## src/rtl/ahb_master_pkg.sv

```systemverilog
// Shared AHB-Lite codes, FSM state encoding and the transfer alignment check
// used by the command-driven AHB master.
package ahb_master_pkg;

  typedef enum logic [1:0] {
    HTRANS_IDLE   = 2'b00,
    HTRANS_BUSY   = 2'b01,
    HTRANS_NONSEQ = 2'b10,
    HTRANS_SEQ    = 2'b11
  } htrans_e;

  localparam logic [2:0] HBURST_SINGLE = 3'b000;

  typedef enum logic [2:0] {
    HSIZE_BYTE = 3'b000,
    HSIZE_HALF = 3'b001,
    HSIZE_WORD = 3'b010
  } hsize_e;

  typedef enum logic [1:0] {
    ST_IDLE = 2'd0,
    ST_ADDR = 2'd1,
    ST_DATA = 2'd2,
    ST_RESP = 2'd3
  } state_e;

  // Size code 3 is not a legal request for this master, so it never aligns.
  function automatic logic is_aligned(input logic [1:0] size, input logic [1:0] addr_lo);
    logic ok;
    ok = 1'b0;
    case (size)
      HSIZE_BYTE[1:0]: ok = 1'b1;
      HSIZE_HALF[1:0]: ok = ~addr_lo[0];
      HSIZE_WORD[1:0]: ok = (addr_lo == 2'b00);
      default:         ok = 1'b0;
    endcase
    return ok;
  endfunction

endpackage

```

## src/rtl/ahb_cmd_master.sv

```systemverilog
// AHB-Lite single-transfer master driven by a command/response handshake.
// Optional data-phase wait-state timeout is enabled with `define AHBM_TIMEOUT_EN.
module ahb_cmd_master
  import ahb_master_pkg::*;
#(
  parameter int         AWIDTH    = 32,
  parameter logic [3:0] HPROT_VAL = 4'b0011,
  parameter int         TIMEOUT   = 256
) (
  input  logic              HCLK,
  input  logic              HRESET,
  input  logic              cmd_valid,
  output logic              cmd_ready,
  input  logic              cmd_write,
  input  logic [AWIDTH-1:0] cmd_addr,
  input  logic [1:0]        cmd_size,
  input  logic [31:0]       cmd_wdata,
  output logic              rsp_valid,
  input  logic              rsp_ready,
  output logic [31:0]       rsp_rdata,
  output logic              rsp_err,
  output logic              rsp_timeout,
  output logic              busy,
  output logic [AWIDTH-1:0] HADDR,
  output logic [1:0]        HTRANS,
  output logic              HWRITE,
  output logic [2:0]        HSIZE,
  output logic [2:0]        HBURST,
  output logic              HMASTLOCK,
  output logic [3:0]        HPROT,
  output logic [31:0]       HWDATA,
  input  logic [31:0]       HRDATA,
  input  logic              HREADY,
  input  logic              HRESP
);

  localparam logic [15:0] TIMEOUT_LAST = 16'(TIMEOUT - 1);

  state_e              state_q, state_d;
  logic                cmd_ready_q, cmd_ready_d;
  logic [1:0]          htrans_q, htrans_d;
  logic [AWIDTH-1:0]   haddr_q, haddr_d;
  logic                hwrite_q, hwrite_d;
  logic [2:0]          hsize_q, hsize_d;
  logic [31:0]         hwdata_q, hwdata_d;
  logic [31:0]         wdata_q, wdata_d;
  logic                rsp_valid_q, rsp_valid_d;
  logic                rsp_err_q, rsp_err_d;
  logic [31:0]         rsp_rdata_q, rsp_rdata_d;

`ifdef AHBM_TIMEOUT_EN
  logic [15:0]         tcnt_q, tcnt_d;
  logic                rsp_timeout_q, rsp_timeout_d;
`else
  logic [15:0]         timeout_unused;
  assign timeout_unused = TIMEOUT_LAST;
`endif

  always_comb begin
    state_d     = state_q;
    htrans_d    = htrans_q;
    haddr_d     = haddr_q;
    hwrite_d    = hwrite_q;
    hsize_d     = hsize_q;
    hwdata_d    = hwdata_q;
    wdata_d     = wdata_q;
    rsp_valid_d = rsp_valid_q;
    rsp_err_d   = rsp_err_q;
    rsp_rdata_d = rsp_rdata_q;
`ifdef AHBM_TIMEOUT_EN
    tcnt_d        = tcnt_q;
    rsp_timeout_d = rsp_timeout_q;
`endif

    case (state_q)
      ST_IDLE: begin
        if (cmd_valid && cmd_ready_q) begin
          wdata_d = cmd_wdata;
          if (is_aligned(cmd_size, cmd_addr[1:0])) begin
            state_d  = ST_ADDR;
            htrans_d = HTRANS_NONSEQ;
            haddr_d  = cmd_addr;
            hwrite_d = cmd_write;
            hsize_d  = {1'b0, cmd_size};
          end else begin
            // Rejected locally: the bus never sees this command.
            state_d     = ST_RESP;
            rsp_valid_d = 1'b1;
            rsp_err_d   = 1'b1;
            rsp_rdata_d = '0;
          end
        end
      end

      ST_ADDR: begin
        if (HREADY) begin
          state_d  = ST_DATA;
          htrans_d = HTRANS_IDLE;
          hwdata_d = hwrite_q ? wdata_q : 32'h0;
`ifdef AHBM_TIMEOUT_EN
          tcnt_d = '0;
`endif
        end
      end

      ST_DATA: begin
        if (HREADY) begin
          state_d     = ST_RESP;
          hwdata_d    = '0;
          rsp_valid_d = 1'b1;
          rsp_err_d   = HRESP;
          rsp_rdata_d = (!hwrite_q && !HRESP) ? HRDATA : 32'h0;
        end else begin
`ifdef AHBM_TIMEOUT_EN
          if (tcnt_q == TIMEOUT_LAST) begin
            state_d       = ST_RESP;
            hwdata_d      = '0;
            rsp_valid_d   = 1'b1;
            rsp_err_d     = 1'b1;
            rsp_timeout_d = 1'b1;
            rsp_rdata_d   = '0;
          end else begin
            tcnt_d = tcnt_q + 16'd1;
          end
`endif
        end
      end

      ST_RESP: begin
        if (rsp_ready) begin
          state_d     = ST_IDLE;
          rsp_valid_d = 1'b0;
          rsp_err_d   = 1'b0;
          rsp_rdata_d = '0;
`ifdef AHBM_TIMEOUT_EN
          rsp_timeout_d = 1'b0;
`endif
        end
      end

      default: state_d = ST_IDLE;
    endcase

    // Registered so cmd_ready stays low in the first cycle out of reset.
    cmd_ready_d = (state_d == ST_IDLE);
  end

  always_ff @(posedge HCLK) begin
    if (HRESET) begin
      state_q     <= ST_IDLE;
      cmd_ready_q <= 1'b0;
      htrans_q    <= HTRANS_IDLE;
      haddr_q     <= '0;
      hwrite_q    <= 1'b0;
      hsize_q     <= '0;
      hwdata_q    <= '0;
      wdata_q     <= '0;
      rsp_valid_q <= 1'b0;
      rsp_err_q   <= 1'b0;
      rsp_rdata_q <= '0;
    end else begin
      state_q     <= state_d;
      cmd_ready_q <= cmd_ready_d;
      htrans_q    <= htrans_d;
      haddr_q     <= haddr_d;
      hwrite_q    <= hwrite_d;
      hsize_q     <= hsize_d;
      hwdata_q    <= hwdata_d;
      wdata_q     <= wdata_d;
      rsp_valid_q <= rsp_valid_d;
      rsp_err_q   <= rsp_err_d;
      rsp_rdata_q <= rsp_rdata_d;
    end
  end

`ifdef AHBM_TIMEOUT_EN
  always_ff @(posedge HCLK) begin
    if (HRESET) begin
      tcnt_q        <= '0;
      rsp_timeout_q <= 1'b0;
    end else begin
      tcnt_q        <= tcnt_d;
      rsp_timeout_q <= rsp_timeout_d;
    end
  end
  assign rsp_timeout = rsp_timeout_q;
`else
  assign rsp_timeout = 1'b0;
`endif

  assign cmd_ready = cmd_ready_q;
  assign rsp_valid = rsp_valid_q;
  assign rsp_err   = rsp_err_q;
  assign rsp_rdata = rsp_rdata_q;
  assign busy      = (state_q != ST_IDLE);
  assign HADDR     = haddr_q;
  assign HTRANS    = htrans_q;
  assign HWRITE    = hwrite_q;
  assign HSIZE     = hsize_q;
  assign HWDATA    = hwdata_q;
  assign HBURST    = HBURST_SINGLE;
  assign HMASTLOCK = 1'b0;
  assign HPROT     = HPROT_VAL;

endmodule

```

## config.mk

```make
export PLATFORM = asap7
export DESIGN_NAME = ahb_cmd_master
export DESIGN_NICKNAME = d
export VERILOG_FILES = /design/src/rtl/ahb_master_pkg.sv /design/src/rtl/ahb_cmd_master.sv
export SDC_FILE = /design/constraint.sdc
export NUM_CORES = 1
export LEC_CHECK = 0
export CAP_MARGIN = 40
export CORE_MARGIN = 1
export CORE_UTILIZATION = 50
export CORNER = TC
export CTS_CLUSTER_DIAMETER = 30
export DETAILED_ROUTE_END_ITERATION = 10
export DONT_BUFFER_PORTS = 1
export MAX_ROUTING_LAYER = M5
export PLACE_DENSITY = 0.68
export SKIP_CTS_REPAIR_TIMING = 1
export SYNTH_ARGS = -nofsm -noshare
export SYNTH_HDL_FRONTEND = slang
export SYNTH_SLANG_ARGS = --single-unit
```

## constraint.sdc

```tcl
# times in ps, capacitances in fF
create_clock -name HCLK -period 262 [get_ports HCLK]
set_input_delay 13.1 -clock HCLK [delete_from_list [all_inputs] [get_ports HCLK]]
set_output_delay 13.1 -clock HCLK [all_outputs]
set_load 5 [all_outputs]
```

# Yosys cells after proc, flatten, opt, wreduce, memory -nomap -nowiden
# Index checks and enable logic that the tools add are counted.
[word_totals] output_inout_bits=115 ff_bits=138 input_bits=105
[op_classes] reduce_logical=17 mux=30 eq_ne=11 bitwise=1
[op_table] operator="32-bit 2-to-1 mux" count=8
[op_table] operator="32-bit one-hot mux with 3 select lines" count=1
[op_table] operator="32-bit one-hot mux with 2 select lines" count=1
[op_table] operator="2-bit 2-to-1 mux" count=8
[op_table] operator="2-bit != test, second input constant" count=6
[op_table] operator="1-bit one-hot mux with 3 select lines" count=3
[op_table] operator="2-bit logical NOT" count=4
[op_table] operator="2-bit one-hot mux with 4 select lines" count=1
[op_table] operator="1-bit 2-to-1 mux" count=7
[op_table] operator="2-bit == test, second input constant" count=3
[op_table] operator="3-bit AND reduction" count=2
[op_table] operator="2-bit nonzero test" count=3
[op_table] operator="5-bit AND reduction" count=1
[op_table] operator="2-bit by 1-bit == test with 1-bit output, second input constant" count=2
[op_table] operator="2-bit one-hot mux with 2 select lines" count=1
[op_table] operator="4-bit AND reduction" count=1
[op_table] operator="3-bit nonzero test" count=1
[op_table] operator="1-bit logical AND" count=2
[op_table] operator="1-bit logical NOT" count=2
[op_table] operator="2-bit AND reduction" count=1
[op_table] operator="1-bit inverter" count=1

# Logic depth before layout (Yosys ltp)
# Gate-level depths: netlist of the first run.
[logic_depth] word_depth=8 mapped_depth=8 ltp_nobuf=5

# Least setup slack after synthesis of the first run
# No wires, ideal clock.
[synth_timing] path_kind="register to register" start="register state_q[1]" end="register hwrite_q (netlist: HWRITE)" setup_slack_ps=1.1 setup_time_ps=20.2 arrival_ps=240.7 required_ps=241.8 path_stages_with_launch=9 path_cell_list="DFFHQNx1 -> BUFx4f -> NAND2x2 -> OR3x1 -> OR2x2 -> BUFx3 -> BUFx3 -> NAND2x1 -> OA211x2"
[synth_via] elab_chain_len=2
[synth_rtl] element="start, declared" line_no="ahb_cmd_master.sv:39" rtl="state_e state_q, state_d;"
[synth_rtl] element="start signal, assigned" line_no="ahb_cmd_master.sv:162" rtl="state_q <= state_d;"
[synth_rtl] element="2-bit logical NOT" line_no="ahb_cmd_master.sv:75" rtl="case (state_q)"
[synth_rtl] element="3-bit AND reduction (no line)"
[synth_rtl] element="end signal, assigned" line_no="ahb_cmd_master.sv:166" rtl="hwrite_q <= hwrite_d;"
[synth_rtl] element="end, declared" line_no="ahb_cmd_master.sv:43" rtl="logic hwrite_q, hwrite_d;"
# Every way passes these cells.
# A chain may end at the register's enable or synchronous reset.

# Worst setup path in the final report of the first run
[layout_timing] start="register state_q[1]" end="register haddr_q[3] (netlist: HADDR[3])"
[layout_via] elab_chain_len=2
[layout_rtl] element="2-bit logical NOT" line_no="ahb_cmd_master.sv:75"
[layout_rtl] element="3-bit AND reduction (no line)"
[layout_rtl] element="end signal, assigned" line_no="ahb_cmd_master.sv:165" rtl="haddr_q <= haddr_d;"
[layout_rtl] element="end, declared" line_no="ahb_cmd_master.sv:42" rtl="logic [AWIDTH-1:0] haddr_q, haddr_d;"
# Every way passes these cells.

==> metrics.md, run 1 <==
| Metric | Value |
|---|---|
| CTS buffer count | `17` |
| Xor and xnor area share after synthesis | `0` |
| Die Y | `15.14 um` |
| M2 WL | `664 um` |
| Final GP Congestion | `0.6351` |
| Clock transition at path regs | `16 ps` |
| Top-count cell post-synth | `DFFHQNx1` |
| I/O Buffers | `0` |
| GRT Resource Usage Total | `0.1172` |
| Vias | `6,260` |
| Crit. End Element | `flip-flop` |
| Routed wl M3 | `842 um` |
| Simple-Gate Fraction of Synth Area | `0.2160` |
| Final min period | `263.7 ps` |
| Least-Margin Pin Slew | `146.8 ps` |
| # DRC | `0` |
| Fill cells | `813` |
| Syn Area/Cell | `0.1279 sq um` |
| Setup Total Neg Slack | `-7.162 ps` |
| ANT cells | `0` |
| Number of global-route vias before repair | `5,280` |
| Min-Delay Path Class | `in -> reg` |
| Core footprint | `169.4 sq um` |
| Dpl ws | `3.538 ps` |
| Pwr dens | `17,500 mW/mm^2` |
| Count of final setup violators | `14` |
| Hold Slack | `-38.05 ps` |
| Synth cell types | `30` |
| Clock Path Buffers | `2` |
| Post-synthesis adder-cell area fraction | `0` |
| Std cell rows | `48` |
| Unrepaired setup endpoints after global routing | `yes` |
| Final WL | `1863 um` |
| Die Wd | `15.14 um` |
| Nets | `925` |
| Critical path class | `reg -> reg` |
| Outcome | `finished with violations` |
| Seq cells post-synth | `137` |
| Max VDD drop | `6011 uV` |
| Lkg Pwr | `99.58 nW` |
| Crit path DAT | `332 ps` |
| Clock net sink count | `137` |
| Worst skew pair latency | `82 ps` |
| Final Max Tran Viols | `0` |
| Share of layout cells above drive strength 1 | `0.3950` |
| CTS tree | `done` |
| Share of the synthesized area in the top cell type | `0.4628` |
| Fraction of registers with async set/reset | `0` |
| Pin count of the biggest net entering global routing | `72` |
| Initial core utilization | `0.5096` |
| I/O pin count | `220` |
| Grt total ovfl | `0` |
| Slew headroom | `0.5412` |
| DR WL/cell | `2.005 um` |
| CTS root buffer | `BUFx4` |
| HPWL after DPL | `1184 um` |
| Seq/Total Area, Yosys | `0.4628` |
| Compound-cell area share of the yosys netlist | `0.1961` |
| Period utilization | `1.006` |
| Failing checks | `hold timing, setup timing` |
| 1st-iter DRT viols | `157` |
| P&R area growth vs syn | `20.91%` |
| Fmax achieved | `3.793 GHz` |
| Most used DFF post-synth | `DFFHQNx1` |
| Fin. Hold Viols | `119` |
| Yosys warns | `1` |
| First-pass GRT wire length | `2621 um` |
| Synth top area cells | `DFFHQNx1 (46%), NAND2x1 (9.9%), OA211x2 (9.5%)` |
| Clock skew | `5.017 ps` |
| Non-filler cells, final | `929` |
| WP data required | `330 ps` |
| Netlist Area Pre-Place | `86.31 sq um` |
| Die Footprint | `229.2 sq um` |
| Post-Syn Instances | `675` |
| Post-Place Cells | `739` |
| Drt first pass iters | `4` |
| M4 Wirelength | `230 um` |
| Area leader, netlist | `DFFHQNx1` |
| CTS HTree Levels | `4` |
| Crit path launch type | `flip-flop` |
| Util after Layout | `0.6162` |
| Max-cap violations | `0` |
| Synth top cells by count | `DFFHQNx1 (137), INVx1 (111), NAND2x1 (98)` |
| Setup slack after layout | `-1.669 ps` |
| Largest family of logic cells by synthesized area | `simple AND/OR/NAND/NOR gates` |
| Post-route ant nets | `0` |
| Vias per cell | `6.738` |
| Largest fanout on the critical path | `29` |
[critical path, cell delays in order, from the launching register on]
cell      delay [ps]
DFFHQNx2          72
NAND2x2           13
OR3x1             41
OR2x2             34
BUFx10            31
NAND2x1           18
OA211x2           29
[area by class of cell]
class	instances	area, sq um	area share
Clock inverter	6	0.5103	0.004890
Sequential cell	137	39.98	0.3831
Multi-Input combinational cell	362	35.63	0.3414
Inverter	112	4.928	0.04722
Timing Repair Buffer	179	14.65	0.1404
Tap cell	96	2.799	0.02682
Tie cell	11	0.4811	0.004610
Clock buffer	26	5.380	0.05155
[logic make-up after synthesis]
logic type | after synthesis
and+or+nand+nor | 212
buffers and inverters | 174
other | 2
DFF | 137
AOI/OAI and AO/OA | 150
[sequential cells by signal, summed over array words and instances, names as in the netlist]
name       cells
HWRITE         1
HADDR         32
cmd_ready      1
HSIZE          2
state_q        2
HTRANS         1
HWDATA        32
rsp_valid      1
rsp_err        1
rsp_rdata     32
wdata_q       32
[worst paths after layout]
path,from,depth (start not counted),slack (ps),end
setup / recovery,state_q[1],6,-2,HADDR[3]
hold / removal,cmd_addr[9],2,-38,HADDR[9]
hold reg to reg,wdata_q[21],2,64,HWDATA[21]
setup reg to reg,state_q[1],6,-2,HADDR[3]
[per-stage QoR]
step                instance area [sq um]  power [mW]
floorplan                           86.71       1.085
global placement                    86.44       1.091
detailed placement                  86.44       1.095
CTS                                 92.34       1.772
global route                        104.4       1.872
finish                              104.4       1.827
[routing by layer]
metal	vias to the layer above	global-route usage	part of all wire
M1	2439	-	-
M3	433	0.1529	0.45
M7	-	-	0
M4	124	0.05735	0.12
M5	0	0.05068	0.068
M2	3264	0.1882	0.36
M6	0	-	0
[layout by cell type (no fill, tap or decap), types with 2 or more instances in the layout]
cell	synthesis	final
AO21x2	30	30
TIEHIx1	1	2
BUFx6f	4	7
BUFx2	41	157
AND2x2	4	4
INVx2	1	2
INVx1	111	110
BUFx3	12	12
BUFx10	0	19
OR3x1	35	35
INVx3	0	4
TIELOx1	1	9
NOR2x1	35	35
NAND2x2	1	2
OA211x2	70	70
BUFx24	0	4
OR2x2	3	3
AO21x1	11	11
BUFx4f	1	3
NAND2x1	98	97
DFFHQNx1	137	135
DFFHQNx2	0	2
AOI21x1	31	31
AND3x1	34	34
OA21x2	2	2
[where the power goes]
| part | switching (mW) | internal (mW) | total [mW] |
|---|---|---|---|
| logic | 0.220 | 0.169 | 0.389 |
| clock network | 0.252 | 0.435 | 0.687 |
| registers | 0.0373 | 0.714 | 0.751 |
Note: power is estimated with default switching activity, not from simulation.
==> run 2: changes to the inputs <==
--- a/config.mk
+++ b/config.mk
@@ -6,14 +6,16 @@
 export NUM_CORES = 1
 export LEC_CHECK = 0
 export CAP_MARGIN = 40
+export CELL_PAD_IN_SITES_DETAIL_PLACEMENT = 1
+export CELL_PAD_IN_SITES_GLOBAL_PLACEMENT = 1
 export CORE_MARGIN = 1
-export CORE_UTILIZATION = 50
+export CORE_UTILIZATION = 48
 export CORNER = TC
 export CTS_CLUSTER_DIAMETER = 30
 export DETAILED_ROUTE_END_ITERATION = 10
 export DONT_BUFFER_PORTS = 1
 export MAX_ROUTING_LAYER = M5
-export PLACE_DENSITY = 0.68
+export PLACE_DENSITY_LB_ADDON = 0.1
 export SKIP_CTS_REPAIR_TIMING = 1
 export SYNTH_ARGS = -nofsm -noshare
 export SYNTH_HDL_FRONTEND = slang
==> metrics.md, run 2 (synthesized netlist as in run 1, its figures left out) <==
| Metric | Value |
|---|---|
| 1st-iter DRT viols | `120 (-24%)` |
| Critical path class | `reg -> reg` |
| RR Startpoint | `state_q[0]` |
| First-pass GRT wire length | `2771 um (+5.7%)` |
| Unrepaired setup endpoints after global routing | `yes` |
| Final GP Congestion | `0.6323 (-0.44%)` |
| Fmax achieved | `3.423 GHz (-9.7%)` |
| Period utilization | `1.115 (+0.1086)` |
| CP max stage delay | `61 ps (-11 ps)` |
| Worst r2r path cells | `6 (unchanged)` |
| Count of final setup violators | `19 (+5)` |
| Clock Path Buffers | `2 (unchanged)` |
| M2 usage | `0.1990 (+0.01079)` |
| Post-DP Area | `86.91 sq um (+0.54%)` |
| Lkg Pwr | `99.21 nW (-0.37%)` |
| Worst skew pair latency | `84 ps (+2 ps)` |
| Core footprint | `176.5 sq um (+4.2%)` |
| Clock net sink count | `137 (unchanged)` |
| CP endpoint | `wdata_q[3]` |
| M3 Use GR | `0.1503 (-0.002695)` |
| Pwr dens | `17,420 mW/mm^2 (-0.47%)` |
| Critical-path cell list | `BUFx6f, NAND2x2, OR3x1, BUFx12, OA211x2, BUFx2` |
| FF-to-FF setup slack | `-30 ps (-28 ps)` |
| GRT Resource Usage Total | `0.1187 (+0.001528)` |
| Post-route ant nets | `0 (unchanged)` |
| Least-Margin Pin Slew | `170.9 ps (+24.11 ps)` |
| Most frequent cells in the layout | `BUFx2 (157), DFFHQNx1 (137), INVx1 (110), NAND2x1 (97), OA211x2 (70)` |
| Pin count of the biggest net entering global routing | `72 (unchanged)` |
| Drt first pass iters | `3 (-1)` |
| Std cell rows | `49 (+2.1%)` |
| Failing checks | `hold timing, setup timing` |
| Initial core utilization | `0.4891 (-0.02051)` |
| CTS buffer count | `17 (unchanged)` |
| Vias | `6,287 (+0.43%)` |
| Grt M4 use | `0.05168 (-0.005667)` |
| Most common cell after layout, fill and taps aside | `BUFx2` |
| Share of layout cells above drive strength 1 | `0.3940 (-0.0009460)` |
| Worst path depth | `6 (unchanged)` |
| Critical path buffers and inverters | `3 (+2)` |
| Largest fanout on the critical path | `64 (+120%)` |
| P&R area growth vs syn | `20.88% (about the same)` |
| Final min period | `292.1 ps (+28.46 ps)` |
| ANT cells | `0 (unchanged)` |
| Nets | `927 (+0.22%)` |
| Outcome | `finished with violations` |
| CP top delay family | `buffers and inverters` |
| Clock transition at path regs | `17 ps (+2 ps)` |
| Vias per cell | `6.738 (about the same)` |
| Slew headroom | `0.4658 (-0.07536)` |
| CTS tree | `done` |
| CTS root buffer | `BUFx4` |
| RR Endpoint | `wdata_q[3]` |
| Power Total | `1.818 mW (-0.50%)` |
| Die Wd | `15.41 um (+1.8%)` |
| Max-cap violations | `0 (unchanged)` |
| Crit path DAT | `371 ps (+39 ps)` |
| Setup slack after layout | `-30.13 ps (-28.46 ps)` |
| I/O pin count | `220 (unchanged)` |
| Final Cell Area | `104.3 sq um (about the same)` |
| Die Y | `15.41 um (+1.8%)` |
| Crit path launch type | `flip-flop` |
| Max VDD drop | `5686 uV (-5.4%)` |
| Min-Delay Path Class | `in -> reg` |
| GR peak layer | `M2` |
| I/O Buffers | `0 (unchanged)` |
| WP data required | `341 ps (+11 ps)` |
| DR WL/cell | `2.252 um (+12%)` |
| Worst setup path start | `state_q[0]` |
| Clock skew | `5.927 ps (+0.9100 ps)` |
| Util after Layout | `0.5913 (-0.02496)` |
| Hold Slack | `-39.72 ps (-1.669 ps)` |
| # DRC | `0 (unchanged)` |
| Crit. End Element | `flip-flop` |
| Number of global-route vias before repair | `5,417 (+2.6%)` |
| CTS HTree Levels | `4 (unchanged)` |
| Fin. Hold Viols | `98 (-18%)` |
| Grt total ovfl | `0 (unchanged)` |
| HPWL after DPL | `1256 um (+6.1%)` |
| Die Footprint | `237.4 sq um (+3.6%)` |
| Slowest stage cell, crit path | `DFFHQNx1` |
| Final Max Tran Viols | `0 (unchanged)` |
| Final WL | `2101 um (+13%)` |
==> run 2: cell count changes in the layout (fill, tap and decap cells not counted), sizes merged <==
cell  change
INV       +1
BUF       +1
==> run 2: how the worst min path moves through the flow <==
stage,cells after the start,slack [ps],end,from
3_5_place_dp,1,23,HWDATA[5],HRESET
6_report,2,-40,wdata_q[5],cmd_wdata[5]
3_3_place_gp,1,20,HWDATA[29],HRESET
2_1_floorplan,2,32,rsp_rdata[0],HRDATA[0]
4_1_cts,1,-67,HWDATA[3],HRESET
5_1_grt,2,-45,HADDR[2],cmd_addr[2]
==> run 2: metal layers <==
layer,wire length (um),up-vias
M7,0,-
M6,0,0
M5,129,0
M4,206,138
M3,975,392
M2,789,3314
M1,-,2443
==> run 2: worst register-to-register path: stages (launching register included) <==
cell and delay (ps):
DFFHQNx1 61, BUFx6f 24, NAND2x2 10, OR3x1 35, BUFx12 35, OA211x2 102
BUFx2 21
==> run 2: layout make-up <==
type,instances,area (sq um)
clock buffer,25,5.118
clock inverter,7,0.5686
fill,1292,72.13
inverter,112,4.928
multi-input combinational,362,35.63
sequential,137,39.95
tap,98,2.858
tie,11,0.4811
timing repair buffer,181,14.80
==> run 2: stage by stage <==
| step | setup TNS (ps) | setup slack (ps) | instances | hold slack, ps |
|---|---|---|---|---|
| floorplan | 0 | 1.089 | 684 | 31.62 |
| global placement | 0 | 8.899 | 745 | 20.14 |
| detailed placement | 0 | 3.625 | 745 | 22.92 |
| CTS | 0 | 3.132 | 777 | -67.15 |
| global route | -267.9 | -16.61 | 933 | -44.65 |
| finish | -203.6 | -30.13 | 933 | -39.72 |
==> run 2: where the power goes <==
part | switching (mW) | total [mW] | internal, mW
Clock | 0.255 | 0.670 | 0.416
Combinational | 0.226 | 0.398 | 0.172
Sequential | 0.0364 | 0.749 | 0.713
Total | 0.517 | 1.82 | 1.30
==> run 3: changes to the inputs <==
--- a/config.mk
+++ b/config.mk
@@ -14,8 +14,8 @@
 export CTS_CLUSTER_DIAMETER = 30
 export DETAILED_ROUTE_END_ITERATION = 10
 export DONT_BUFFER_PORTS = 1
-export MAX_ROUTING_LAYER = M5
 export PLACE_DENSITY_LB_ADDON = 0.1
+export RECOVER_POWER = 100
 export SKIP_CTS_REPAIR_TIMING = 1
 export SYNTH_ARGS = -nofsm -noshare
 export SYNTH_HDL_FRONTEND = slang
==> metrics.md, run 3 (synthesized netlist as in run 1, its figures left out) <==
| Metric | Value |
|---|---|
| Pin count of the biggest net entering global routing | `72 (unchanged)` |
| Routed wl M3 | `984 um (+0.92%)` |
| Most common cell after layout, fill and taps aside | `BUFx2` |
| Min-Delay Path Class | `in -> reg` |
| Clock Path Buffers | `2 (unchanged)` |
| Worst skew pair latency | `84 ps (about the same)` |
| Number of global-route vias before repair | `5,365 (-0.96%)` |
| I/O pin count | `220 (unchanged)` |
| CTS root buffer | `BUFx4` |
| I/O Buffers | `0 (unchanged)` |
| Max VDD drop | `5557 uV (-2.3%)` |
| Nets | `930 (+0.32%)` |
| Least-Margin Pin Slew | `166.7 ps (-4.236 ps)` |
| Fill cells | `1,338 (+3.6%)` |
| Final min period | `265.0 ps (-27.10 ps)` |
| Hold path start | `cmd_wdata[7]` |
| M3 Use GR | `0.1576 (+0.007393)` |
| Crit. End Element | `flip-flop` |
| Hold Slack | `-38.45 ps (+1.267 ps)` |
| Setup Total Neg Slack | `-3.033 ps (+200.6 ps)` |
| Clock net sink count | `137 (unchanged)` |
| Final GP Congestion | `0.5814 (-8.0%)` |
| CTS HTree Levels | `4 (unchanged)` |
| Share of layout cells above drive strength 1 | `0.3986 (+0.004556)` |
| Power Total | `1.887 mW (+3.8%)` |
| Final Max Tran Viols | `0 (unchanged)` |
| Std cell rows | `49 (unchanged)` |
| Crit path DAT | `334 ps (-37 ps)` |
| M4 Wirelength | `217 um (+5.3%)` |
| Core footprint | `176.5 sq um (unchanged)` |
| Grt M4 use | `0.05624 (+0.004565)` |
| DR WL/cell | `2.259 um (+0.30%)` |
| Clock transition at path regs | `15 ps (-2 ps)` |
| Final WL | `2114 um (+0.62%)` |
| Initial core utilization | `0.4891 (unchanged)` |
| # DRC | `0 (unchanged)` |
| M2 usage | `0.1902 (-0.008815)` |
| Crit path launch type | `flip-flop` |
| CTS tree | `done` |
| Vias per cell | `6.705 (-0.49%)` |
| Hold depth | `2 (unchanged)` |
| Setup slack after layout | `-3.033 ps (+27.10 ps)` |
| First-pass GRT wire length | `2790 um (+0.69%)` |
| Max-cap violations | `0 (unchanged)` |
| Fmax achieved | `3.773 GHz (+10%)` |
| P&R area growth vs syn | `21.72%` |
| M2 WL | `776 um (-1.6%)` |
| Slew headroom | `0.4791 (+0.01324)` |
| 1st-iter DRT viols | `177 (+48%)` |
| GR peak layer | `M2` |
| Critical path class | `reg -> reg` |
| GRT Resource Usage Total | `0.09159 (-0.02710)` |
| Lkg Pwr | `100.1 nW (+0.91%)` |
| Most frequent cells in the layout | `BUFx2 (160), DFFHQNx1 (137), INVx1 (108), NAND2x1 (97), OA211x2 (70)` |
| Count of final setup violators | `1 (-18)` |
| Outcome | `finished with violations` |
| ANT cells | `0 (unchanged)` |
| Die Wd | `15.41 um (unchanged)` |
| Post-route ant nets | `0 (unchanged)` |
| Final Cell Area | `105.1 sq um (+0.70%)` |
| Period utilization | `1.012 (-0.1034)` |
| Non-filler cells, final | `936 (+0.32%)` |
| Post-DP Area | `86.91 sq um (unchanged)` |
| Worst r2r path cells | `7 (+1)` |
| RR Startpoint | `state_q[0]` |
| Die Footprint | `237.4 sq um (unchanged)` |
| WP data required | `331 ps (-10 ps)` |
| FF-to-FF setup slack | `-3 ps (+27 ps)` |
| CTS buffer count | `17 (unchanged)` |
| Drt first pass iters | `3 (unchanged)` |
| Die Y | `15.41 um (unchanged)` |
| Grt total ovfl | `0 (unchanged)` |
| Largest fanout on the critical path | `24 (-63%)` |
| HPWL after DPL | `1263 um (+0.53%)` |
| RR Endpoint | `HADDR[24]` |
| Fin. Hold Viols | `99 (+1.0%)` |
| Clock skew | `5.360 ps (-0.5668 ps)` |
| Failing checks | `hold timing, setup timing` |
| Pwr dens | `17,960 mW/mm^2 (+3.1%)` |
| Hold worst-path end | `wdata_q[7]` |
| Vias | `6,276 (-0.17%)` |
| Unrepaired setup endpoints after global routing | `yes` |
| Post-Place Cells | `745 (unchanged)` |
-- run 3: changes by cell type in the layout (fill, tap and decap cells not counted), moves of 2 or more --
| cell | change |
|---|---|
| BUFx4f | +2 |
| BUFx2 | +3 |
| BUFx6f | +2 |
| BUFx24 | +2 |
| BUFx10 | -2 |
| INVx1 | -2 |
-- run 3: stage by stage --
stage	util	worst slack, ps	hold WS (ps)
6_report	0.5954	-3.033	-38.45
5_1_grt	0.5954	-7.257	-44.24
4_1_cts	0.5285	3.491	-68.05
3_5_place_dp	0.4925	6.094	21.88
3_3_place_gp	0.4925	8.875	20.00
2_1_floorplan	-	1.089	31.62
-- run 3: worst max-delay path by stage --
stage | start | to | cells after the start
floorplan | state_q[1] | HWRITE | 8
global placement | state_q[0] | HADDR[26] | 7
detailed placement | state_q[0] | HADDR[3] | 7
CTS | state_q[0] | rsp_err | 7
global route | state_q[0] | HADDR[24] | 7
finish | state_q[0] | HADDR[24] | 7
-- run 3: power breakdown --
part / total, mW / switching [mW] / leakage (nW) / internal, mW
clock: 0.738 / 0.256 / 9.42 / 0.482
combinational: 0.400 / 0.227 / 60.5 / 0.172
sequential: 0.749 / 0.0363 / 30.2 / 0.713
-- run 3: final cells by class --
class	count	area, sq um	area share
timing repair buffer	184	14.83	0.1411
tap	98	2.858	0.02720
clock inverter	5	0.3937	0.003747
clock buffer	27	5.949	0.05662
tie	11	0.4811	0.004580
sequential	137	39.95	0.3802
inverter	112	4.972	0.04732
multi-input combinational	362	35.63	0.3392
-- run 3: metal layers --
metal / up-vias / part of all wire
M7: - / 0
M6: 0 / 0
M5: 0 / 0.064
M4: 144 / 0.10
M3: 417 / 0.47
M2: 3266 / 0.37
M1: 2449 / -
-- run 3: worst max-delay path, stage by stage, from the launching register on --
cell,delay [ps]
DFFHQNx1,61
BUFx6f,25
NAND2x2,9
OR3x1,35
OR2x2,35
BUFx6f,31
NAND2x1,19
OA211x2,30
